## src/rtl/branch_recovery_ctrl.sv

```systemverilog
// Branch recovery controller: 4-entry in-order tracker of predicted branches with
// misprediction flush/redirect and predictor training. Optional stats: BP_STATS_EN.
module branch_recovery_ctrl (
  input  logic        clk,
  input  logic        reset,
  input  logic        br_issue,
  input  logic        issue_pred,
  input  logic [31:0] issue_pc,
  input  logic [31:0] issue_imm,
  input  logic        res_valid,
  input  logic        res_taken,
  output logic        stall,
  output logic        flush,
  output logic [31:0] redirect_pc,
  output logic        upd_valid,
  output logic        upd_taken,
  output logic [2:0]  outstanding,
  output logic        err_underflow
`ifdef BP_STATS_EN
  ,
  output logic [15:0] stat_branches,
  output logic [15:0] stat_mispred
`endif
);

  localparam int unsigned XLEN  = 32;
  localparam int unsigned DEPTH = 4;
  localparam int unsigned PTR_W = 2;
  localparam int unsigned CNT_W = 3;
  localparam int unsigned STA_W = 16;

  typedef enum logic [1:0] {IDLE, TRACK, RECOVER} state_e;

  typedef struct packed {
    logic            pred;
    logic [XLEN-1:0] pc;
    logic [XLEN-1:0] imm;
  } entry_t;

  state_e             state_q, state_d;
  entry_t             fifo_q [DEPTH];
  logic [PTR_W-1:0]   rd_ptr_q, rd_ptr_d, wr_ptr_q, wr_ptr_d;
  logic [CNT_W-1:0]   count_q, count_d;
  logic               stall_q, stall_d, flush_q, flush_d;
  logic               upd_valid_q, upd_valid_d, upd_taken_q, upd_taken_d;
  logic               err_q, err_d;
  logic [XLEN-1:0]    redirect_q, redirect_d;
  logic               push, pop, mispred;
  entry_t             head;
`ifdef BP_STATS_EN
  logic [STA_W-1:0]   stat_br_q, stat_br_d, stat_mp_q, stat_mp_d;
`endif

  // Next-state: resolve head, detect misprediction, accept issues.
  always_comb begin
    state_d     = state_q;
    rd_ptr_d    = rd_ptr_q;
    wr_ptr_d    = wr_ptr_q;
    count_d     = count_q;
    flush_d     = 1'b0;
    redirect_d  = redirect_q;
    upd_valid_d = 1'b0;
    upd_taken_d = 1'b0;
    err_d       = err_q;
    push        = 1'b0;
    pop         = 1'b0;
    mispred     = 1'b0;
    head        = fifo_q[rd_ptr_q];
`ifdef BP_STATS_EN
    stat_br_d   = stat_br_q;
    stat_mp_d   = stat_mp_q;
`endif
    case (state_q)
      RECOVER: state_d = IDLE;
      default: begin
        push = br_issue && !stall_q;
        if (res_valid) begin
          if (count_q == '0) begin
            err_d = 1'b1;
          end else begin
            pop         = 1'b1;
            upd_valid_d = 1'b1;
            upd_taken_d = res_taken;
            if (res_taken != head.pred) begin
              mispred    = 1'b1;
              push       = 1'b0;
              flush_d    = 1'b1;
              redirect_d = res_taken ? head.pc + head.imm : head.pc + XLEN'(4);
            end
          end
        end
        if (mispred) begin
          rd_ptr_d = '0;
          wr_ptr_d = '0;
          count_d  = '0;
          state_d  = RECOVER;
        end else begin
          rd_ptr_d = rd_ptr_q + PTR_W'(pop);
          wr_ptr_d = wr_ptr_q + PTR_W'(push);
          count_d  = count_q + CNT_W'(push) - CNT_W'(pop);
          state_d  = (count_d == '0) ? IDLE : TRACK;
        end
      end
    endcase
    stall_d = (count_d == CNT_W'(DEPTH)) || (state_d == RECOVER);
`ifdef BP_STATS_EN
    if (pop && stat_br_q != {STA_W{1'b1}}) stat_br_d = stat_br_q + STA_W'(1);
    if (mispred && stat_mp_q != {STA_W{1'b1}}) stat_mp_d = stat_mp_q + STA_W'(1);
`endif
  end

  always_ff @(posedge clk or negedge reset) begin
    if (!reset) begin
      state_q     <= IDLE;
      rd_ptr_q    <= '0;
      wr_ptr_q    <= '0;
      count_q     <= '0;
      stall_q     <= 1'b0;
      flush_q     <= 1'b0;
      redirect_q  <= '0;
      upd_valid_q <= 1'b0;
      upd_taken_q <= 1'b0;
      err_q       <= 1'b0;
      for (int i = 0; i < int'(DEPTH); i++) fifo_q[i] <= '0;
`ifdef BP_STATS_EN
      stat_br_q   <= '0;
      stat_mp_q   <= '0;
`endif
    end else begin
      state_q     <= state_d;
      rd_ptr_q    <= rd_ptr_d;
      wr_ptr_q    <= wr_ptr_d;
      count_q     <= count_d;
      stall_q     <= stall_d;
      flush_q     <= flush_d;
      redirect_q  <= redirect_d;
      upd_valid_q <= upd_valid_d;
      upd_taken_q <= upd_taken_d;
      err_q       <= err_d;
      if (push) fifo_q[wr_ptr_q] <= '{pred: issue_pred, pc: issue_pc, imm: issue_imm};
`ifdef BP_STATS_EN
      stat_br_q   <= stat_br_d;
      stat_mp_q   <= stat_mp_d;
`endif
    end
  end

  assign stall         = stall_q;
  assign flush         = flush_q;
  assign redirect_pc   = redirect_q;
  assign upd_valid     = upd_valid_q;
  assign upd_taken     = upd_taken_q;
  assign outstanding   = count_q;
  assign err_underflow = err_q;
`ifdef BP_STATS_EN
  assign stat_branches = stat_br_q;
  assign stat_mispred  = stat_mp_q;
`endif

endmodule

```

## config.mk

```make
export PLATFORM = asap7
export DESIGN_NAME = branch_recovery_ctrl
export DESIGN_NICKNAME = d
export VERILOG_FILES = /design/src/rtl/branch_recovery_ctrl.sv
export SDC_FILE = /design/constraint.sdc
export NUM_CORES = 1
export LEC_CHECK = 0
export ABC_AREA = 1
export BUFFER_PORTS_ARGS = -buffer_cell BUFx3_ASAP7_75t_R
export CORE_MARGIN = 1.2
export CORE_UTILIZATION = 63
export CORNER = BC
export CTS_BUF_LIST = BUFx16f_ASAP7_75t_R
export CTS_CLUSTER_SIZE = 25
export DETAILED_ROUTE_END_ITERATION = 12
export PLACE_DENSITY_LB_ADDON = 0.1
export SETUP_SLACK_MARGIN = 5.0
export SLEW_MARGIN = 20
export SYNTH_ARGS = -nofsm -noshare
export SYNTH_HDL_FRONTEND = slang
export SYNTH_SLANG_ARGS = --single-unit
```

## constraint.sdc

```tcl
# times in ps, capacitances in fF
create_clock -name clk -period 390 [get_ports clk]
set_input_delay 19.5 -clock clk [delete_from_list [all_inputs] [get_ports clk]]
set_output_delay 19.5 -clock clk [all_outputs]
set_load 10 [all_outputs]
```

# After elaboration in Yosys (flattened, before gate mapping)
# Index checks and enable logic that the tools add are counted.
# op_classes
addsub,6
magnitude_cmp,3
n_eq_ne,4
n_mux,31
n_bitwise,4
reduce_logical,8
# ops
op,count
260-bit bitwise mux,1
65-bit 2-to-1 mux,3
65-bit binary-select mux with 2-bit select,1
65-bit demux with 2-bit select,1
"32-bit by 3-bit adder with 32-bit output, second input constant",1
32-bit adder,1
32-bit 2-to-1 mux,1
1-bit 2-to-1 mux,18
2-bit 2-to-1 mux,4
"3-bit greater-or-equal comparator, second input constant",2
3-bit logical NOT,2
3-bit 2-to-1 mux,2
2-bit inverter with 3-bit output,2
2-bit by 1-bit adder with 2-bit output,2
"2-bit == test, second input constant",2
4-bit AND reduction,1
3-bit by 1-bit adder with 3-bit output,1
"3-bit == test, second input constant",1
"3-bit by 1-bit less-than comparator with 1-bit output, second input constant",1
3-bit AND reduction,1
3-bit by 1-bit subtractor with 3-bit output,1
1-bit logical AND,2
1-bit inverter,2
1-bit logical NOT,1
other kinds (2),2
# totals
reg_bits,306
input_bits,70
out_inout_bits,40
wordCells,78

# Depth between registers and ports, before layout
# Gate-level depths: netlist of run 1.
# depth
word_depth,17
ltp_mapped,19
ltp_nobuf,16

# Least setup slack after synthesis of run 1
# No wires, ideal clock.
# synth_path
kind,register -> register
from,register rd_ptr_q[0]
to,register redirect_q[26] (netlist: redirect_pc[26])
setup_time_ps,15.2
arrival_time_ps,309.2
t_required_ps,374.8
setup_slack_ps,65.6
path_stages_with_launch,18
n_path_buf,4
synth_period_minus_slack_ps,324.4
path_cell_list,DFFASRHQNx1 -> BUFx12f -> BUFx12f -> BUFx6f -> BUFx3 -> OAI21x1 -> OAI22x1 -> INVx1 -> FAx1 -> AOI21x1 -> OAI21x1 -> OAI21x1 -> NAND2x1 -> AOI21x1 -> INVx1 -> AOI21x1 -> OAI21x1 -> AOI21x1
# synth_via
elab_chain_cells,6
elab_cells_between_ends,9
cone_classes,add/sub: 2; eq/ne: 1; mux: 4; bitwise: 1; reduce/logical: 1
# synth_rtl
item,line_no,source
from (decl),42,"logic [PTR_W-1:0] rd_ptr_q, rd_ptr_d, wr_ptr_q, wr_ptr_d;"
from (signal assigned),131,rd_ptr_q <= rd_ptr_d;
2-bit inverter with 3-bit output (not written as such) (*),68,head = fifo_q[rd_ptr_q];
65-bit binary-select mux with 2-bit select (*),68,
65-bit 2-to-1 mux (not written as such) (*) (2 in a row),68,
"32-bit by 3-bit adder with 32-bit output, or another cell as far along",88,redirect_d = res_taken ? head.pc + head.imm : head.pc + XLEN'(4);
32-bit 2-to-1 mux / 4-bit AND reduction (equally long branches),-,
to (signal assigned),136,redirect_q <= redirect_d;
to (decl),47,"logic [XLEN-1:0] redirect_q, redirect_d;"
# Every way passes the cells marked *; elsewhere a longest branch is shown, timed or not. The select of a mux whose other input is x is not followed.
# A chain may end at the register's enable or synchronous reset.

# Final worst setup path of run 1
# layout_path
from,register rd_ptr_q[0]
to,register redirect_q[18] (netlist: redirect_pc[18])
# Same word-level chain as after synthesis.

==> flow_metrics.env, run 1 <==
export IMPL_status="completed"
export IMPL_yosysSeqAreaShare_pct=38.2
export IMPL_cp_start_kind="flip-flop"
export IMPL_netlist_area_um2=303
export IMPL_antenna_left=0
export IMPL_holdPathStages=4
export IMPL_maxCapViolations=0
export IMPL_synth_area_top_cells="DFFASRHQNx1 (38%), NAND2x1 (9.8%), NOR2x1 (9.6%)"
export IMPL_dp_hpwl_mm=5.06
export IMPL_r2r_slack_ps=12
export IMPL_cpMostUsedCell="NOR2x1"
export IMPL_dieHeight_um=24.3
export IMPL_critical_path_arrival_ps=420
export IMPL_cts_buffers=18
export IMPL_grt_usage_pct=13.8
export IMPL_initial_core_util_pct=64.1
export IMPL_yosys_warnings=1
export IMPL_max_freq_mhz=2650
export IMPL_postCtsSetupBuffers=0
export IMPL_wl_m2_mm=2.40
export IMPL_clock_sinks=305
export IMPL_syn_inst=2206
export IMPL_remaining_drc_errors=0
export IMPL_grt_pass1_wl_mm=10.6
export IMPL_synth_top_flop_cell="DFFASRHQNx1"
export IMPL_core_um2=472
export IMPL_async_flop_share_pct=100
export IMPL_vias_per_cell=7.30
export IMPL_clock_path_buffers=3
export IMPL_grt_max_degree=97
export IMPL_synth_area_leader_cell="DFFASRHQNx1"
export IMPL_slew_headroom_pct=40.8
export IMPL_critPathCaptureType="flip-flop"
export IMPL_rows=80
export IMPL_synthTopCellsByCount="NAND2x1 (340), NOR2x1 (332), DFFASRHQNx1 (305)"
export IMPL_first_iter_violations=328
export IMPL_reg2reg_to="redirect_pc[18]$_DFFE_PN0P_"
export IMPL_tightest_slew_ps=189
export IMPL_die_area_um2=592
export IMPL_synth_top_area_share_pct=38.2
export IMPL_drive_above_1_share_pct=32.3
export IMPL_vias=21800
export IMPL_ys_seq_elements=305
export IMPL_firstDrtPassIters=4
export IMPL_fin_crit_ps=378
export IMPL_syn2layout_area_growth_pct=14.7
export IMPL_slowest_delay_ps=70
export IMPL_period_share_pct=96.9
export IMPL_reg2reg_depth=16
export IMPL_grt_overflow_total=0
export IMPL_io_pin_count=110
export IMPL_route_m3_wl_mm=3.43
export IMPL_slew_violations=0
export IMPL_hold_class="in2reg"
export IMPL_rsz0062_at_grt="true"
export IMPL_diodes=0
export IMPL_clkTransAtPathRegs_ps=19
export IMPL_finClkSkew_ps=8.63
export IMPL_path_cells="INVx11 > BUFx3 > NOR2x1 > NOR2x1 > NOR2x1 > XNOR2x2 > INVx1 > NAND2x1 > NOR2x1 > AND2x2 > NAND2x2 > INVx3 > OAI21x1 > AOI21x1 > OAI21x1 > AOI21x1"
export IMPL_clkLatencyLatePin_ps=60
export IMPL_gp_congestion=0.638
export IMPL_whs_endpoint="fifo_q[87]$_DFFE_PN0P_"
export IMPL_worstSetupPathType="reg2reg"
export IMPL_dr_wl_m4_um=840
export IMPL_r2r_start="rd_ptr_q[0]$_DFFE_PN0N_"
export IMPL_wl_per_cell_um=2.28
export IMPL_cp_slowest_cell="DFFASRHQNx1"
export IMPL_wl_mm=6.81
export IMPL_finalSetupViolations=0
export IMPL_finalHoldViolations=0
export IMPL_synth_avg_cell_area_um2=0.137
export IMPL_synth_cell_types=38
export IMPL_grt_pass1_vias=19500
export IMPL_htree_levels=1
export IMPL_synth_most_common_cell="NAND2x1"
export IMPL_port_buffer_count=109
export IMPL_cts_tree="built"
export IMPL_cts_root_buf="BUFx16f"
export IMPL_critPathMaxFanout=22
export IMPL_crit_required_ps=432
export IMPL_die_w_um=24.3
export IMPL_min_from="issue_imm[22]"
export IMPL_final_nets=2890
export IMPL_setup_tns_ps=0
-- repair_timing --
item                                    CTS  global route
hold buffers                            232             0
resized for setup                         0             2
endpoints found under the setup margin    0            29
hold endpoints to repair                311             0
-- area by class of cell --
class,count,area [um2]
Multi-Input combinational cell,1609,166
Fill cell,2446,125
Sequential cell,305,116
Timing Repair Buffer,403,33.0
Tie cell,305,13.3
Inverter,177,8.16
Clock buffer,19,6.09
Tap cell,160,4.67
Clock inverter,13,0.846
-- cell usage in the layout, fill, tap and decap left out, types with 11 or more instances in the layout --
cell,n
TIEHIx1,305
AOI21x1,118
OAI22x1,25
BUFx2,232
DFFASRHQNx1,305
AND2x2,38
NOR2x1,332
NAND2x2,28
OAI21x1,190
INVx1,162
BUFx16f,19
NAND2x1,340
AO21x1,71
BUFx3,151
INVx2,20
AND3x1,34
OA21x2,284
NOR3x1,11
NOR2x2,44
XOR2x2,33
XNOR2x2,19
BUFx6f,19
-- kinds of logic after synthesis --
kind of cell / Yosys count / synth area share, %
compound gates: 700 / 25.2
buf+inv: 291 / 7.11
xor+xnor: 52 / 2.75
fa+ha+maj: 1 / 0.0674
flops: 305 / 38.2
simple gates: 856 / 26.7
other cells: 1 / 0.0144
-- metrics by stage --
step	util, %	worst slack [ps]	std cells	hold WS, ps	instance area (um2)
5_1_grt	73.6	2.75	2991	0.831	348
3_5_place_dp	68.5	21.5	2727	26.3	324
6_report	73.6	12.3	2991	0.385	348
3_3_place_gp	68.5	27.9	2727	27.2	324
4_1_cts	73.6	7.83	2991	0.0143	348
2_1_floorplan	-	65.6	2510	2.60	316
-- worst max-delay path: cells and delay by family, from the launching register on --
| family | cells | cell delay (ps) |
|---|---|---|
| compound gates | 4 | 39 |
| xor+xnor | 1 | 37 |
| simple gates | 7 | 108 |
| flops | 1 | 70 |
| buf+inv | 4 | 82 |
-- registers in the layout, indices dropped and copies added, names as in the netlist --
register	cells
outstanding	3
redirect_pc	32
rd_ptr_q	2
wr_ptr_q	2
state_q	1
upd_taken	1
err_underflow	1
upd_valid	1
fifo_q	260
flush	1
stall	1
-- routing by layer --
layer  track usage, %  part of all wire [%]  up-vias
M7                  0                     0        -
M6                  0                 0.044        0
M5               1.84                   2.0        2
M4               2.33                    12      102
M3               28.8                    50     1479
M2               34.4                    35    12200
M1                  -                     -     8064
-- how the worst max path moves through the flow --
stage | endpoint | slack [ps] | depth (start not counted) | startpoint
after detailed placement | redirect_pc[26]$_DFFE_PN0P_ | 21 | 15 | rd_ptr_q[0]$_DFFE_PN0N_
after CTS | fifo_q[73]$_DFFE_PN0P_ | 8 | 12 | rd_ptr_q[0]$_DFFE_PN0N_
after global placement | redirect_pc[26]$_DFFE_PN0P_ | 28 | 15 | rd_ptr_q[0]$_DFFE_PN0N_
final | redirect_pc[18]$_DFFE_PN0P_ | 12 | 16 | rd_ptr_q[0]$_DFFE_PN0N_
after floorplan | redirect_pc[26]$_DFFE_PN0P_ | 66 | 17 | rd_ptr_q[0]$_DFFE_PN0N_
after global routing | fifo_q[77]$_DFFE_PN0P_ | 3 | 13 | rd_ptr_q[0]$_DFFE_PN0N_
Power of run 1 is not shown: default switching activity piles up to over one toggle a cycle in this logic, so the estimate is an artifact.
==> inputs of run 2 (changes only) <==
==> constraint.sdc (replaced) <==
# times in ps, capacitances in fF
create_clock -name clk -period 405 [get_ports clk]
set_input_delay 20.25 -clock clk [delete_from_list [all_inputs] [get_ports clk]]
set_output_delay 20.25 -clock clk [all_outputs]
set_load 10 [all_outputs]
==> run 2 against run 1 <==
The flow now finishes with violations (negative hold slack). Worst hold slack got worse by 0.53 ps. Via count fell by 0.16%. Register-to-register slack improved by 11 ps. Clock skew fell by 0.87 ps. Die area did not move. Count of clock-buffer cells in the layout fell by 2. Setup slack improved by 11 ps. Global-route usage fell by 0.18 points. Critical path type unchanged.
==> flow_metrics.env, run 2 (synthesis results as in run 1) <==
export IMPL_critical_path_top_delay_family="simple AND/OR/NAND/NOR gates"
export IMPL_grt_pass1_wl_mm=10.5
export IMPL_drive_above_1_share_pct=31.5
export IMPL_crit_required_ps=447
export IMPL_io_pin_count=110
export IMPL_wl_per_cell_um=2.27
export IMPL_initial_core_util_pct=64.1
export IMPL_core_um2=472
export IMPL_finalHoldViolations=2
export IMPL_grt_usage_pct=13.6
export IMPL_grt_overflow_total=0
export IMPL_setup_tns_ps=0
export IMPL_slew_violations=0
export IMPL_critical_path_arrival_ps=424
export IMPL_maxCapViolations=0
export IMPL_hold_class="in2async"
export IMPL_clkLatencyLatePin_ps=62
export IMPL_most_common_layout_cells="NAND2x1 (340), NOR2x1 (332), DFFASRHQNx1 (305), TIEHIx1 (305), OA21x2 (284)"
export IMPL_die_w_um=24.3
export IMPL_vias=21800
export IMPL_dieHeight_um=24.3
export IMPL_violations="negative hold slack"
export IMPL_top_register="fifo_q"
export IMPL_first_iter_violations=426
export IMPL_r2r_start="rd_ptr_q[0]$_DFFE_PN0N_"
export IMPL_dp_hpwl_mm=4.90
export IMPL_clock_sinks=305
export IMPL_grt_pass1_vias=19600
export IMPL_r2r_slack_ps=24
export IMPL_fin_hold_ws_ps=-0.140
export IMPL_max_freq_mhz=2620
export IMPL_finalSetupViolations=0
export IMPL_clkTransAtPathRegs_ps=16
export IMPL_remaining_drc_errors=0
export IMPL_rows=80
export IMPL_critPathCaptureType="flip-flop"
export IMPL_die_area_um2=592
export IMPL_fin_crit_ps=381
export IMPL_slew_headroom_pct=41.4
export IMPL_syn2layout_area_growth_pct=14.0
export IMPL_status="finished with violations"
export IMPL_reg2reg_to="redirect_pc[26]$_DFFE_PN0P_"
export IMPL_port_buffer_count=109
export IMPL_cts_root_buf="BUFx16f"
export IMPL_largest_reg_flops=260
export IMPL_clock_path_buffers=3
export IMPL_cts_tree="built"
export IMPL_vias_per_cell=7.36
export IMPL_worstSetupPathType="reg2reg"
export IMPL_grt_max_degree=105
export IMPL_period_share_pct=94.2
export IMPL_finClkSkew_ps=7.76
export IMPL_wl_mm=6.73
export IMPL_gp_congestion=0.617
export IMPL_rsz0062_at_grt="false"
export IMPL_diodes=0
export IMPL_path_cells="BUFx6f > BUFx6f > BUFx6f > OAI21x1 > NOR2x1 > NOR2x1 > NAND2x2 > NAND2x2 > NOR2x1 > NAND2x1 > NOR2x2 > NAND3x1 > NAND2x1 > NOR3x1 > OAI21x1 > AOI21x1"
export IMPL_htree_levels=1
export IMPL_cp_start_kind="flip-flop"
export IMPL_slowest_delay_ps=44
export IMPL_cp_slowest_cell="DFFASRHQNx1"
export IMPL_antenna_left=0
export IMPL_tightest_slew_ps=188
export IMPL_final_nets=2860
export IMPL_cp_num_buf_inv=3
export IMPL_reg2reg_depth=16
export IMPL_firstDrtPassIters=4
export IMPL_cts_buffers=17
export IMPL_critPathMaxFanout=38
export IMPL_final_common_cell="NAND2x1"
## run 2: stage by stage
stage	hold WS, ps	instance area [um2]	cells	setup WS [ps]	util [%]
floorplan	3.35	316	2510	80.6	-
global placement	26.1	323	2716	27.5	68.4
detailed placement	23.7	323	2716	25.3	68.4
CTS	0.00844	345	2958	16.0	73.0
global route	0.000930	345	2960	17.8	73.1
finish	-0.140	345	2960	23.6	73.1
## run 2: worst max path at each step
stage	start	end	cells past startpoint
after floorplan	rd_ptr_q[0]$_DFFE_PN0N_	redirect_pc[26]$_DFFE_PN0P_	17
after global placement	rd_ptr_q[0]$_DFFE_PN0N_	redirect_pc[26]$_DFFE_PN0P_	14
after detailed placement	rd_ptr_q[0]$_DFFE_PN0N_	redirect_pc[26]$_DFFE_PN0P_	14
after CTS	rd_ptr_q[0]$_DFFE_PN0N_	fifo_q[99]$_DFFE_PN0P_	13
after global routing	rd_ptr_q[0]$_DFFE_PN0N_	redirect_pc[23]$_DFFE_PN0P_	18
final	rd_ptr_q[0]$_DFFE_PN0N_	redirect_pc[26]$_DFFE_PN0P_	16
## run 2: final cells by class
| type | count | area [um2] |
|---|---|---|
| tie cells | 305 | 13.3 |
| flip-flops and latches | 305 | 116 |
| clock buffers | 17 | 5.45 |
| well taps | 160 | 4.67 |
| clock inverters | 13 | 1.14 |
| multi-input cells | 1609 | 166 |
| inverters | 177 | 8.16 |
| fillers | 2479 | 127 |
| repair buffers | 374 | 31.1 |
## run 2: repair_timing
action                     in CTS  in global routing
resized for setup               0                  2
setup endpoints to repair       0                 24
setup buffers                   0                  1
hold endpoints to repair      304                  1
hold buffers                  212                  1
## run 2: metal layers
metal / routed length (um) / vias up / global-route usage [%]
M1: - / 8003 / -
M2: 2370 / 12100 / 33.8
M3: 3340 / 1553 / 27.9
M4: 876 / 116 / 3.08
M5: 145 / 2 / 1.85
M6: 0 / 0 / 0
M7: 0 / - / 0
## run 2: worst register-to-register path, stage by stage, from the launching register on
cell	delay, ps
DFFASRHQNx1	44
BUFx6f	19
BUFx6f	20
BUFx6f	29
OAI21x1	62
NOR2x1	13
NOR2x1	20
NAND2x2	15
NAND2x2	16
NOR2x1	17
NAND2x1	27
NOR2x2	22
NAND3x1	21
NAND2x1	10
NOR3x1	10
OAI21x1	9
AOI21x1	11
Power of run 2 is left out for the same reason.
==> inputs of run 3 (changes only) <==
--- a/config.mk
+++ b/config.mk
@@ -5,15 +5,14 @@
 export SDC_FILE = /design/constraint.sdc
 export NUM_CORES = 1
 export LEC_CHECK = 0
-export ABC_AREA = 1
 export BUFFER_PORTS_ARGS = -buffer_cell BUFx3_ASAP7_75t_R
 export CORE_MARGIN = 1.2
-export CORE_UTILIZATION = 63
+export CORE_UTILIZATION = 62
 export CORNER = BC
 export CTS_BUF_LIST = BUFx16f_ASAP7_75t_R
 export CTS_CLUSTER_SIZE = 25
 export DETAILED_ROUTE_END_ITERATION = 12
-export PLACE_DENSITY_LB_ADDON = 0.1
+export PLACE_DENSITY = 0.8
 export SETUP_SLACK_MARGIN = 5.0
 export SLEW_MARGIN = 20
 export SYNTH_ARGS = -nofsm -noshare
==> run 3 against run 2 <==
The run ends with negative hold slack, negative setup slack unresolved. Cell count decreased by 9.4%. Critical endpoint is now redirect_pc[30]$_DFFE_PN0P_. Die area decreased by 7.8%. Non-clock buffer count increased by 1.
==> flow_metrics.env, run 3 <==
export IMPL_status="finished with violations"
export IMPL_violations="negative hold slack, negative setup slack"
export IMPL_synth_top_flop_cell="DFFASRHQNx1"
export IMPL_largest_reg_flops=260
export IMPL_p_leak_nw=168
export IMPL_antenna_left=0
export IMPL_r2r_slack_ps=-21
export IMPL_period_share_pct=105
export IMPL_cts_buffers=17
export IMPL_yosysSeqAreaShare_pct=42.4
export IMPL_syn2layout_area_growth_pct=17.2
export IMPL_synth_area_leader_cell="DFFASRHQNx1"
export IMPL_grt_overflow_total=0
export IMPL_hold_class="in2async"
export IMPL_synth_area_top_cells="DFFASRHQNx1 (42%), AO21x1 (11%), NOR2x1 (7.0%)"
export IMPL_seqCellArea_um2=116
export IMPL_clkTransAtPathRegs_ps=15
export IMPL_synthTopCellsByCount="AO21x1 (349), DFFASRHQNx1 (305), NOR2x1 (217)"
export IMPL_finalSetupViolations=12
export IMPL_dp_cells=2447
export IMPL_wl_per_cell_um=2.29
export IMPL_total_power_mw=9.75
export IMPL_reg2reg_depth=11
export IMPL_cp_slowest_cell="OA211x2"
export IMPL_synth_comb_area_leader="compound AO/OA/AOI/OAI gates"
export IMPL_worstSetupPathType="reg2reg"
export IMPL_slowest_delay_ps=68
export IMPL_dieHeight_um=23.4
export IMPL_htree_levels=1
export IMPL_syn_inst=1941
export IMPL_fin_area_um2=319
export IMPL_dpl_cell_area_um2=297
export IMPL_ir_drop_mv=13.1
export IMPL_critical_path_top_delay_family="simple AND/OR/NAND/NOR gates"
export IMPL_multi_input_area_um2=140
export IMPL_core_um2=434
export IMPL_most_common_layout_cells="AO21x1 (348), DFFASRHQNx1 (305), TIEHIx1 (305)"
export IMPL_wl_mm=6.14
export IMPL_finalNonFillerCells=2681
export IMPL_cp_start_kind="flip-flop"
export IMPL_crit_path_start="rd_ptr_q[1]$_DFFE_PN0N_"
export IMPL_synth_top_area_share_pct=42.4
export IMPL_max_freq_mhz=2350
export IMPL_synth_simple_area_share_pct=21.3
export IMPL_crit_required_ps=446
export IMPL_cp_num_buf_inv=1
export IMPL_ys_seq_elements=305
export IMPL_maxCapViolations=0
export IMPL_finClkSkew_ps=8.22
export IMPL_grt_pass1_vias=17900
export IMPL_fin_crit_ps=426
export IMPL_dp_hpwl_mm=4.29
export IMPL_rows=77
export IMPL_cts_root_buf="BUFx16f"
export IMPL_firstDrtPassIters=6
export IMPL_vias=20000
export IMPL_reg2reg_to="redirect_pc[30]$_DFFE_PN0P_"
export IMPL_num_fill_cells=2141
export IMPL_critPathCaptureType="flip-flop"
export IMPL_synthXorXnorAreaFrac_pct=4.42
export IMPL_synth_compound_area_share_pct=24.1
export IMPL_slew_violations=0
export IMPL_async_flop_share_pct=100
export IMPL_vias_per_cell=7.45
export IMPL_synth_avg_cell_area_um2=0.140
export IMPL_top_register="fifo_q"
export IMPL_synth_cell_types=45
export IMPL_dp_worst_setup_slack_ps=8.15
export IMPL_drive_above_1_share_pct=35.6
export IMPL_tightest_slew_ps=267
export IMPL_clkLatencyLatePin_ps=58
export IMPL_r2r_start="rd_ptr_q[1]$_DFFE_PN0N_"
export IMPL_port_buffer_count=109
export IMPL_remaining_drc_errors=0
export IMPL_grt_usage_pct=13.3
export IMPL_final_common_cell="AO21x1"
export IMPL_clock_path_buffers=3
export IMPL_die_w_um=23.4
export IMPL_final_nets=2588
export IMPL_initial_core_util_pct=62.7
export IMPL_slew_headroom_pct=16.6
export IMPL_finalHoldViolations=1
export IMPL_p_per_area_nw_per_um2=30600
export IMPL_worst_slack_ps=-21.1
export IMPL_io_pin_count=110
export IMPL_yosys_warnings=1
export IMPL_netlist_area_um2=272
export IMPL_path_cells="BUFx6f > OA211x2 > NOR2x1 > XNOR2x2 > AND4x1 > AOI21x1 > OR4x1 > AND3x1 > OR5x1 > XNOR2x1 > AO21x2"
export IMPL_gp_congestion=0.617
export IMPL_diodes=0
export IMPL_fin_hold_ws_ps=-3.01
export IMPL_grt_pass1_wl_mm=9.47
export IMPL_clock_sinks=305
export IMPL_first_iter_violations=537
export IMPL_critPathMaxFanout=71
export IMPL_synth_most_common_cell="AO21x1"
export IMPL_grt_max_degree=104
export IMPL_critical_path_arrival_ps=467
export IMPL_cts_tree="built"
export IMPL_synthAdderAreaFrac_pct=1.57
export IMPL_die_area_um2=546
export IMPL_post_route_util_pct=73.5
export IMPL_setup_tns_ps=-120
## run 3: changes by cell type after synthesis, moves of 88 or more
cell,previous run,this run
AO21x1,71,349
OAI21x1,190,18
NAND2x1,340,127
AOI21x1,118,25
NOR2x1,332,217
AND2x2,38,178
OA21x2,284,27
OA211x2,1,89
## run 3: cell families after synthesis
kind of cell,Yosys count
AO/OA/AOI/OAI,599
adder cells (fa/ha/maj),32
other,1
XOR/XNOR,75
flip-flops,305
buffers and inverters,283
AND/OR/NAND/NOR,646
## run 3: cell type report
| type | count | area share [%] |
|---|---|---|
| timing repair buffer | 375 | 10.1 |
| inverter | 161 | 2.22 |
| sequential | 305 | 36.2 |
| clock buffer | 17 | 1.71 |
| clock inverter | 12 | 0.242 |
| multi-input combinational | 1352 | 44.0 |
| tie | 305 | 4.18 |
| tap | 154 | 1.41 |
## run 3: worst max-delay path by stage
stage / slack [ps] / cells after the start / to
after floorplan: 35 / 16 / redirect_pc[20]$_DFFE_PN0P_
final: -21 / 11 / redirect_pc[30]$_DFFE_PN0P_
after global placement: 13 / 13 / redirect_pc[30]$_DFFE_PN0P_
after CTS: 6 / 13 / redirect_pc[30]$_DFFE_PN0P_
after detailed placement: 8 / 13 / redirect_pc[30]$_DFFE_PN0P_
after global routing: -17 / 11 / redirect_pc[30]$_DFFE_PN0P_
## run 3: routing by layer
| layer | track usage, % | up-vias | routed length, um |
|---|---|---|---|
| M7 | 0 | - | 0 |
| M6 | 0 | 0 | 0 |
| M5 | 1.57 | 0 | 117 |
| M4 | 3.65 | 103 | 1040 |
| M3 | 26.4 | 1643 | 2910 |
| M2 | 34.0 | 10900 | 2080 |
| M1 | - | 7340 | - |
## run 3: repair_timing
| action | CTS | global route |
|---|---|---|
| setup endpoints to repair | 6 | 144 |
| hold buffers | 194 | 0 |
| resized for setup | 0 | 9 |
| pin swaps | 0 | 5 |
| endpoints found under the hold margin | 284 | 0 |
| setup buffers | 1 | 8 |
| cloned | 0 | 2 |
## run 3: power breakdown
part           total [mW]  switching, mW  internal, mW
Sequential           2.32          0.385          1.93
Combinational        6.64           3.32          3.32
Clock               0.796          0.401         0.395
## run 3: tightest hold or removal path, delay by kind of cell
family	cells	cell delay (ps)
buf+inv	4	56
Note: power is estimated with default switching activity, not from simulation.
